**config.mk**
```make
export PLATFORM = asap7
export DESIGN_NAME = vga_timing_gen
export DESIGN_NICKNAME = d
export VERILOG_FILES = /design/src/rtl/vga_timing_gen.sv
export SDC_FILE = /design/constraint.sdc
export NUM_CORES = 1
export LEC_CHECK = 0
export BUFFER_PORTS_ARGS = -buffer_cell BUFx3_ASAP7_75t_R
export CAP_MARGIN = 20
export CORE_AREA = 0.5 0.5 8.6 8.8
export CORNER = WC
export DETAILED_ROUTE_END_ITERATION = 12
export DIE_AREA = 0 0 9.1 9.3
export MAX_ROUTING_LAYER = M5
export PLACE_DENSITY_LB_ADDON = 0.3
export SYNTH_ARGS = -nofsm -noshare
export SYNTH_HDL_FRONTEND = slang
export SYNTH_SLANG_ARGS = --single-unit
export TNS_END_PERCENT = 30
```
**constraint.sdc**
```tcl
# times in ps, capacitances in fF
create_clock -name vga_clk -period 490 [get_ports vga_clk]
set_input_delay 24.5 -clock vga_clk [delete_from_list [all_inputs] [get_ports vga_clk]]
set_output_delay 24.5 -clock vga_clk [all_outputs]
set_load 5 [all_outputs]
```
**src/rtl/vga_timing_gen.sv**
```systemverilog
// Raster timing generator: pixel/line counters, active-video flag, and
// active-low sync pulses delayed to line up with downstream registered colour.
module vga_timing_gen #(
  parameter int H_ACTIVE   = 640,
  parameter int H_FP       = 16,
  parameter int H_SYNC     = 96,
  parameter int H_BP       = 48,
  parameter int V_ACTIVE   = 480,
  parameter int V_FP       = 10,
  parameter int V_SYNC     = 2,
  parameter int V_BP       = 33,
  parameter int SYNC_DELAY = 1
) (
  input  logic       vga_clk,
  input  logic       reset_n,
  output logic [9:0] DrawX,
  output logic [9:0] DrawY,
  output logic       blank,
  output logic       hs,
  output logic       vs,
  output logic       frame_start
);

  localparam int H_TOTAL = H_ACTIVE + H_FP + H_SYNC + H_BP;
  localparam int V_TOTAL = V_ACTIVE + V_FP + V_SYNC + V_BP;
  localparam int PW      = SYNC_DELAY + 1;

  localparam logic [9:0] H_LAST = 10'(H_TOTAL - 1);
  localparam logic [9:0] V_LAST = 10'(V_TOTAL - 1);
  localparam logic [9:0] H_ACT  = 10'(H_ACTIVE);
  localparam logic [9:0] V_ACT  = 10'(V_ACTIVE);
  localparam logic [9:0] HS_BEG = 10'(H_ACTIVE + H_FP);
  localparam logic [9:0] HS_END = 10'(H_ACTIVE + H_FP + H_SYNC);
  localparam logic [9:0] VS_BEG = 10'(V_ACTIVE + V_FP);
  localparam logic [9:0] VS_END = 10'(V_ACTIVE + V_FP + V_SYNC);

  logic [9:0]    hc, vc;
  logic [9:0]    hc_next, vc_next;
  logic          h_wrap, v_wrap;
  logic          hs_raw_next, vs_raw_next;
  logic [PW-1:0] hs_pipe, vs_pipe;

  always_comb begin
    h_wrap      = (hc == H_LAST);
    v_wrap      = (vc == V_LAST);
    hc_next     = h_wrap ? '0 : hc + 10'd1;
    vc_next     = vc;
    if (h_wrap) begin
      vc_next = v_wrap ? '0 : vc + 10'd1;
    end
    hs_raw_next = !((hc_next >= HS_BEG) && (hc_next < HS_END));
    vs_raw_next = !((vc_next >= VS_BEG) && (vc_next < VS_END));
  end

  // Stage 0 of each sync pipe lines up with DrawX/DrawY; the last stage is the output.
  always_ff @(posedge vga_clk or negedge reset_n) begin
    if (!reset_n) begin
      hc          <= '0;
      vc          <= '0;
      blank       <= 1'b1;
      frame_start <= 1'b0;
      hs_pipe     <= '1;
      vs_pipe     <= '1;
    end else begin
      hc          <= hc_next;
      vc          <= vc_next;
      blank       <= (hc_next < H_ACT) && (vc_next < V_ACT);
      frame_start <= h_wrap && v_wrap;
      hs_pipe     <= (hs_pipe << 1) | PW'(hs_raw_next);
      vs_pipe     <= (vs_pipe << 1) | PW'(vs_raw_next);
    end
  end

  assign DrawX = hc;
  assign DrawY = vc;
  assign hs    = hs_pipe[SYNC_DELAY];
  assign vs    = vs_pipe[SYNC_DELAY];

endmodule

```
Word-level counts from Yosys, hierarchy flattened --
Index checks and enable logic that the tools add are counted.
Word-level totals: bits in registers 26, input port bits 2
Operators by class: add/sub/neg operators 2, $lt $le $gt $ge 6, equality and inequality tests 2, muxes and demuxes 3, bitwise gates (word level) 2, reductions and logical operators 6
Operators with widths (number):
- $mux 10 | 3
- $add 10x1->10 const B | 2
- $eq 10x10->1 const B | 2
- $lt 10x10->1 const B | 2
- $lt 10x9->1 const B | 2
- $ge 10x10->1 const B | 1
- $ge 10x9->1 const B | 1
- $logic_and 1x1->1 | 4
- $or 2x1->2 | 2
- $logic_not 1->1 | 2

Longest topological paths before layout --
Gate-level depths: netlist (run 1).
depth in word-level cells 7, depth in mapped cells 7, depth with buffers taken out 5

Worst setup path before layout (run 1) --
No wires, ideal clock.
path kind register to register, start point reg hc[0] (netlist: DrawX[0]), end point reg vs_pipe[0], library setup time 13.8 ps, data arrival time 459.8 ps, data required time 476.2 ps, slack 16.4 ps, cell stages (with the launch flop) 8, buffers on the path 2, period minus slack after synthesis 473.6 ps, cell sequence DFFASRHQNx1 OR5x1 BUFx3 OR3x1 BUFx6f OA21x2 OR4x1 OR4x1
On the way: longest elaborated chain between the ends 6, elaborated cells between the ends (all ways) 7
Ends and longest elaborated chain:
- start, declared | line 37 | logic [9:0] hc, vc;
- start signal, assigned | line 65 | hc <= hc_next;
- $eq 10x10->1 (*) | line 44 | h_wrap = (hc == H_LAST);
- $mux 10 (*) | line 48 | if (h_wrap) begin
- $ge 10x9->1 / $lt 10x9->1 (equally long branches) | line 52 | vs_raw_next = !((vc_next >= VS_BEG) && (vc_next < VS_END));
- $logic_and 1x1->1 (*) | line 52
- $logic_not 1->1 (*) | line 52
- net vs_raw_next | line 40 | logic hs_raw_next, vs_raw_next;
- $or 2x1->2 (*) | line 70 | vs_pipe <= (vs_pipe << 1) | PW'(vs_raw_next);
- end signal, assigned | line 70
- end, declared | line 41 | logic [PW-1:0] hs_pipe, vs_pipe;
The timed path passes the listed nets; every way through them passes the cells marked *.

Worst setup path in the final report (run 1) --
start point reg hc[2] (netlist: DrawX[2]), end point reg hc[9] (netlist: DrawX[9])
On the way: longest elaborated chain between the ends 2, elaborated cells between the ends (all ways) 3
Ends and longest elaborated chain:
- $add 10x1->10 / $eq 10x10->1 (equally long branches) | line 46, 44
- $mux 10 (*) | line 46 | hc_next = h_wrap ? '0 : hc + 10'd1;
- net hc_next[9] | line 38 | logic [9:0] hc_next, vc_next;
Marked as above.

==> impl_metrics.yaml, run 1 <==
final_layout:
  finish.instance_area_um2: 24.6
  fin_nets: 190
  utilization: 0.378
  diodes: 0
  area_delta_synth_final_pct: 29.5
  drive_gt1_frac: 0.323
worst_setup_path:
  crit_required_ps: 544
  crit_buf_inv: 1
  end_kind: "register"
  start_kind: "register"
  crit_chain: "OR5x1, BUFx2, OR4x1, OR2x2, XNOR2x2, AND2x2"
  critPathKind: "register to register"
  cp_max_fo: 7
  max_stage_delay_ps: 112
  worstPathArrival_ps: 517
  cp_slowest_cell: "DFFASRHQNx1"
  crit_family: "simple AND/OR/NAND/NOR gates"
drt:
  wl_um: 316
  drtIter0Drc: 26
  drt-pass1-iter-count: 2
  antenna_left: 0
  via_count: 1280
  wl_per_cell_um: 1.28
  drc_errors: 0
  via_per_inst: 5.20
global_route:
  grt_pass1_wl_um: 517
  grt_pass1_vias: 1204
  track_usage: 0.0627
  overflow: 0
  grt_start_max_net_pins: 27
synthesis:
  syn_area_per_cell_um2: 0.151
  synth_top_area_cell: "DFFASRHQNx1"
  netlist_instances: 126
  yosys.area.top_type_share: 0.518
  synthTopCellsByArea: "DFFASRHQNx1 (52%), XNOR2x2 (8.4%), INVx1 (6.4%), OR3x1 (4.6%), NOR2x1 (2.8%)"
  yosys.cell_types.count: 24
  synth_seq_area_share: 0.518
  synth-seq-cells: 26
  yosys_warnings: 1
  mappedNetlistArea_um2: 19.0
pwr:
  vdd_ir_drop_max_mv: 0.793
  p_leak_nw: 295
  seqPwrFrac: 0.596
  power_frac_clock: 0.354
  power.switching_mw: 0.0157
  p_comb_frac: 0.049
  power_density_mw_per_mm2: 2130
  p_total_mw: 0.0525
  swShare: 0.299
  internal_power_mw: 0.0365
die:
  core_region_area_um2: 65.2
  io_pins: 26
  die_height_um: 9.30
  rows: 30
  die_x_um: 9.10
  start_util: 0.292
  dieArea_um2: 84.6
clock_network:
  postCtsSetupBuffers: 0
  cts_resized: 0
  clock_path_buffers: 2
  cts.clk_slew.worst_paths_ps: 64
  cts_hold_repair.buffers: 2
  cts_root_buf: "BUFx2"
  cts_tree: "built"
  clock_sinks: 26
  htreeDepth: 1
  clkLatencyLatePin_ps: 73
  cts_buffers: 3
timing:
  fin_tns_setup_ps: 0
  finalClockSkew_ps: 7.10
  hold_viol: 0
  final-setup-viol-count: 0
  layout_min_cycle_time_ps: 463
  fmax_ghz: 2.16
  slew_headroom: 0.425
  fin_crit_sh: 0.944
  tightest_slew_ps: 184
  holdWs_ps: 13.7
  drv_slew: 0
  grt_setup_unrepaired: "no"
place:
  dpl.hpwl_um: 243
  placed_area_um2: 24.3
  port_buffers: 25
  globalplace.congestion: 0.536
min_path:
  hp-class: "primary input to asynchronous set/reset pin"
status:
  status: "completed"
job:
  cap_violations: 0
[final cells by class]
cell class                 instances  area, um2
timing repair buffer              35       2.93
clock buffer                       3      0.219
inverter                          28       1.22
fill                             324       40.5
sequential                        26       9.86
multi-input combinational         68       7.51
tap                               60       1.75
tie                               26       1.14
[registers in the layout, indices dropped and copies added (netlist names)]
register     flops
frame_start      1
blank            1
hs_pipe          2
DrawX           10
DrawY           10
vs_pipe          2
[path summary, 6_finish.rpt]
path | from | to | slack [ps] | depth (start not counted)
max in group asynchronous | reset_n | hs_pipe[0] | 380 | 3
worst min register to register | hs_pipe[0] | hs_pipe[1] | 58 | 1
worst max register to register | DrawX[2] | DrawX[9] | 27 | 6
min in group vga_clk | hs_pipe[0] | hs_pipe[1] | 58 | 1
worst max-delay path | DrawX[2] | DrawX[9] | 27 | 6
worst min-delay path | reset_n | DrawY[7] | 14 | 3
[synthesized netlist by cell type]
library cell / number
NOR2x1: 6
BUFx3: 1
AO21x1: 4
AOI211x1: 1
AND3x1: 4
OR3x1: 10
AND4x1: 2
OR2x2: 3
NAND3x1: 1
INVx1: 28
OA21x2: 4
XNOR2x2: 10
OR5x1: 3
AOI21x1: 1
AND2x2: 4
NOR3x1: 2
XOR2x2: 1
BUFx6f: 2
OAI21x1: 4
TIEHIx1: 1
OR4x1: 5
DFFASRHQNx1: 26
AND5x1: 2
NAND2x1: 1
[cells in the final DEF (no fill, tap or decap), types with 2 or more instances in the layout]
cell type and instances:
OR2x2 3, XNOR2x2 10, BUFx2 12, NOR2x1 6
OR4x1 5, OR5x1 3, AND4x1 2, AO21x1 4
TIEHIx1 26, DFFASRHQNx1 26, AND2x2 4, INVx1 28
OAI21x1 4, AND3x1 4, AND5x1 2, OA21x2 4
NOR3x1 2, OR3x1 10, BUFx3 26
[stage by stage]
stage	instances	setup slack (ps)
floorplan	151	16.4
global placement	241	36.9
detailed placement	241	31.5
CTS	246	26.9
global route	246	14.4
finish	246	27.3
[cell families after synthesis]
logic type	Yosys count	share of synthesized area
flops	26	0.518
other cells	1	0.00230
compound gates	14	0.0798
buf+inv	31	0.0844
xor+xnor	11	0.0928
simple gates	43	0.222
[layer usage]
metal	vias up	global-route usage	wire length [um]
M1	501	-	-
M2	719	0.111	133
M3	44	0.0943	157
M4	16	0.00959	14
M5	0	0.0220	12
M6	0	-	0
M7	-	-	0
[power by group through the flow]
stage / clock network [mW] / registers, mW / logic (mW)
floorplan: 0 / 0.0324 / 0.00117
finish: 0.0186 / 0.0313 / 0.00258
CTS: 0.0192 / 0.0313 / 0.00258
global route: 0.0203 / 0.0313 / 0.00287
detailed placement: 0 / 0.0324 / 0.00238
global placement: 0 / 0.0324 / 0.00237
[worst register-to-register path, delay by kind of cell, from the launching register on]
kind,cells,stage delay [ps]
XOR/XNOR,1,43
buffers and inverters,1,51
flip-flops,1,112
AND/OR/NAND/NOR,4,239
No activity file was read; power rests on OpenSTA's default activity.
==> run 2: changes to the inputs <==
==> constraint.sdc (replaced) <==
# times in ps, capacitances in fF
create_clock -name vga_clk -period 490 [get_ports vga_clk]
set_input_delay 49 -clock vga_clk [delete_from_list [all_inputs] [get_ports vga_clk]]
set_output_delay 49 -clock vga_clk [all_outputs]
set_load 5 [all_outputs]
==> run 2 against run 1 <==
Via count is 1.7% higher. Worst setup slack improved by 0.52 ps. Core utilization is 0.11 points higher. Worst hold slack improved by 0.84 ps. Highest routed layer unchanged.
==> impl_metrics.yaml, run 2 (same netlist as run 1, synthesis figures left out) <==
status:
  status: "completed"
drt:
  antenna_left: 0
  drtIter0Drc: 12
  wl_um: 315
  drc_errors: 0
  via_per_inst: 5.27
  wl_per_cell_um: 1.28
  drt-pass1-iter-count: 2
  via_count: 1302
timing:
  fin_crit_sh: 0.943
  tightest_slew_ps: 105
  grt_setup_unrepaired: "no"
  fmax_ghz: 2.16
  slew_headroom: 0.672
  layout_min_cycle_time_ps: 462
  finalClockSkew_ps: 6.75
  fin_tns_setup_ps: 0
  hold_viol: 0
  drv_slew: 0
  final-setup-viol-count: 0
worst_setup_path:
  max_stage_delay_ps: 112
  crit_chain: "OR5x1, BUFx2, OR4x1, OR2x2, XNOR2x2, AND2x2"
  cp_slowest_cell: "DFFASRHQNx1"
  crit_buf_inv: 1
  end_kind: "register"
  crit_required_ps: 544
  start_kind: "register"
  worstPathArrival_ps: 516
  cp_max_fo: 7
  critPathKind: "register to register"
  crit_family: "simple AND/OR/NAND/NOR gates"
final_layout:
  fin_nets: 191
  area_delta_synth_final_pct: 29.9
  diodes: 0
  layout_commonest_cell: "INVx1"
  drive_gt1_frac: 0.326
  nFillCells: 323
  layout_common_cells: "INVx1 (28), DFFASRHQNx1 (26), TIEHIx1 (26), BUFx3 (26), BUFx2 (13)"
die:
  die_height_um: 9.30
  rows: 30
  dieArea_um2: 84.6
  core_region_area_um2: 65.2
  die_x_um: 9.10
  io_pins: 26
  start_util: 0.292
clock_network:
  clkLatencyLatePin_ps: 72
  postCtsSetupBuffers: 0
  cts.clk_slew.worst_paths_ps: 64
  cts_root_buf: "BUFx2"
  cts_buffers: 3
  htreeDepth: 1
  clock_path_buffers: 2
  clock_sinks: 26
  cts_tree: "built"
place:
  globalplace.congestion: 0.536
  port_buffers: 25
  dpl.hpwl_um: 243
global_route:
  grt_pass1_wl_um: 515
  track_usage: 0.0626
  overflow: 0
  grt_pass1_vias: 1210
  grt_start_max_net_pins: 22
pwr:
  p_total_mw: 0.0525
  vdd_ir_drop_max_mv: 0.787
  p_leak_nw: 296
  power_density_mw_per_mm2: 2130
job:
  cap_violations: 0
min_path:
  hp-class: "primary input to asynchronous set/reset pin"
run 2: routing by layer:
metal	up-vias	track usage	routed length (um)
M1	503	-	-
M2	737	0.110	133
M3	46	0.0947	155
M4	16	0.00959	14
M5	0	0.0220	12
M6	0	-	0
M7	-	-	0
run 2: through the flow:
stage / area, um2 / utilization / hold WS (ps) / worst slack, ps / cells
4_1_cts: 24.7 / 0.379 / 14.4 / 26.9 / 247
6_report: 24.7 / 0.379 / 14.6 / 27.9 / 247
2_1_floorplan: 20.1 / - / 6.16 / 16.4 / 151
3_3_place_gp: 24.3 / 0.372 / 67.4 / 36.9 / 241
5_1_grt: 24.7 / 0.379 / 13.7 / 14.4 / 247
3_5_place_dp: 24.3 / 0.372 / 68.5 / 31.5 / 241
run 2: power breakdown:
part / switching [mW] / internal (mW) / leakage (nW) / total, mW
Clock: 0.0135 / 0.00499 / 2.83 / 0.0185
Combinational: 0.00211 / 0.000365 / 236 / 0.00271
Sequential: 0 / 0.0312 / 57.2 / 0.0313
run 2: path summary, 6_finish.rpt:
| kind | from | endpoint | slack (ps) | depth (start not counted) |
|---|---|---|---|---|
| setup / recovery | DrawX[2] | DrawX[9] | 28 | 6 |
| hold / removal | reset_n | DrawY[7] | 15 | 3 |
| setup reg to reg | DrawX[2] | DrawX[9] | 28 | 6 |
| hold reg to reg | hs_pipe[0] | hs_pipe[1] | 59 | 1 |
| max in group asynchronous | reset_n | DrawY[3] | 376 | 4 |
| min in group vga_clk | hs_pipe[0] | hs_pipe[1] | 59 | 1 |
run 2: final cells by class:
class	instances	area, um2	area share
clock buffer	3	0.219	0.00885
inverter	28	1.22	0.0496
multi-input combinational	68	7.51	0.304
sequential	26	9.86	0.399
tap	60	1.75	0.0708
tie	26	1.14	0.0460
timing repair buffer	36	3.00	0.122
run 2: what timing repair did:
item	in CTS	in global routing
hold buffers	3	0
endpoints found under the setup margin	0	0
gates resized for setup	0	0
endpoints found under the hold margin	26	0
run 2: tightest hold or removal path: stages:
cell and delay [ps]:
BUFx2 19, BUFx2 23, BUFx3 54
==> run 3: changes to the inputs <==
Settings changed: MAX_ROUTING_LAYER M5 to unset, SKIP_CTS_REPAIR_TIMING set to 1.
==> run 3 against run 2 <==
Count of clock-buffer cells in the layout unchanged. Worst setup slack better by 1.7 ps. First-iteration DRC count up 75%. Critical path type unchanged. Maximum frequency up 0.37%. Clock skew down 0.19 ps. Sequential cell count unchanged. Critical path depth unchanged.
==> impl_metrics.yaml, run 3 (same netlist as run 1, synthesis figures left out) <==
place:
  placed_area_um2: 24.3
  dp_cells: 241
  port_buffers: 25
  dpl.hpwl_um: 243
  globalplace.congestion: 0.493
final_layout:
  layout_common_cells: "INVx1 (28), DFFASRHQNx1 (26), TIEHIx1 (26), BUFx3 (26), BUFx2 (13)"
  diodes: 0
  layout_commonest_cell: "INVx1"
  utilization: 0.379
  finish.instance_area_um2: 24.7
  fin_nets: 191
  drive_gt1_frac: 0.326
  layout.cells.non_filler: 247
  area_delta_synth_final_pct: 29.9
  nFillCells: 348
drt:
  via_per_inst: 5.22
  drtIter0Drc: 21
  antenna_left: 0
  drc_errors: 0
  drt-pass1-iter-count: 2
  wl_per_cell_um: 1.32
  via_count: 1290
  wl_um: 325
status:
  status: "completed"
clock_network:
  clock_sinks: 26
  clkLatencyLatePin_ps: 74
  cts_tree: "built"
  cts_root_buf: "BUFx2"
  clock_path_buffers: 2
  htreeDepth: 1
  cts_buffers: 3
  cts.clk_slew.worst_paths_ps: 63
timing:
  layout_min_cycle_time_ps: 460
  tightest_slew_ps: 103
  final-setup-viol-count: 0
  slew_headroom: 0.679
  fin_tns_setup_ps: 0
  finalClockSkew_ps: 6.57
  drv_slew: 0
  fin_crit_sh: 0.940
  hold_viol: 0
  grt_setup_unrepaired: "no"
  fmax_ghz: 2.17
worst_setup_path:
  crit_family: "simple AND/OR/NAND/NOR gates"
  crit_buf_inv: 1
  max_stage_delay_ps: 112
  critPathKind: "register to register"
  worstPathArrival_ps: 516
  crit_required_ps: 546
  rrSetupSlack_ps: 30
  end_kind: "register"
  cp_max_fo: 7
  start_kind: "register"
  crit_chain: "OR5x1, BUFx2, OR4x1, OR2x2, XNOR2x2, AND2x2"
  cp_slowest_cell: "DFFASRHQNx1"
global_route:
  grt_pass1_vias: 1170
  grt_start_max_net_pins: 27
  track_usage: 0.0519
  grt_pass1_wl_um: 536
  overflow: 0
pwr:
  p_total_mw: 0.0528
  power_density_mw_per_mm2: 2140
  vdd_ir_drop_max_mv: 0.664
  p_leak_nw: 296
die:
  die_height_um: 9.30
  rows: 30
  core_region_area_um2: 65.2
  dieArea_um2: 84.6
  die_x_um: 9.10
  io_pins: 26
  start_util: 0.292
job:
  cap_violations: 0
min_path:
  hp-class: "primary input to asynchronous set/reset pin"
run 3: cell counts in the layout (fill, tap and decap cells not counted):
Identical to the previous run, type by type.
run 3: final cells by class:
class,count,area (um2),area share
flip-flops and latches,26,9.86,0.399
multi-input cells,68,7.51,0.304
repair buffers,36,3.00,0.122
well taps,60,1.75,0.0708
inverters,28,1.22,0.0496
tie cells,26,1.14,0.0460
clock buffers,3,0.219,0.00885
run 3: worst paths after layout:
check / to / cells after the start / start
worst max-delay path: DrawX[9] / 6 / DrawX[2]
max in group asynchronous: frame_start / 4 / reset_n
worst min register to register: hs_pipe[1] / 1 / hs_pipe[0]
worst min-delay path: DrawX[0] / 3 / reset_n
worst max register to register: DrawX[9] / 6 / DrawX[2]
min in group vga_clk: hs_pipe[1] / 1 / hs_pipe[0]
run 3: layer usage:
metal,wire [um],GRT usage
M2,128,0.118
M3,158,0.0973
M4,23,0.0131
M5,14,0.0270
M6,0,0
M7,0,0
run 3: metrics by stage:
stage | setup slack [ps] | hold slack (ps)
2_1_floorplan | 16.4 | 6.16
3_3_place_gp | 36.5 | 67.7
3_5_place_dp | 32.9 | 68.0
4_1_cts | 28.9 | -24.7
5_1_grt | 15.4 | 3.41
6_report | 29.6 | 5.92
run 3: worst reg2reg max path: stages (launching register included):
cell	delay, ps
DFFASRHQNx1	112
OR5x1	91
BUFx2	51
OR4x1	73
OR2x2	45
XNOR2x2	43
AND2x2	28
run 3: power breakdown:
part	switching (mW)	leakage [nW]	total [mW]	internal, mW
combinational	0.00213	236	0.00273	0.000365
clock	0.0137	2.83	0.0187	0.00499
sequential	0	57.2	0.0313	0.0312
total	0.0159	296	0.0528	0.0366
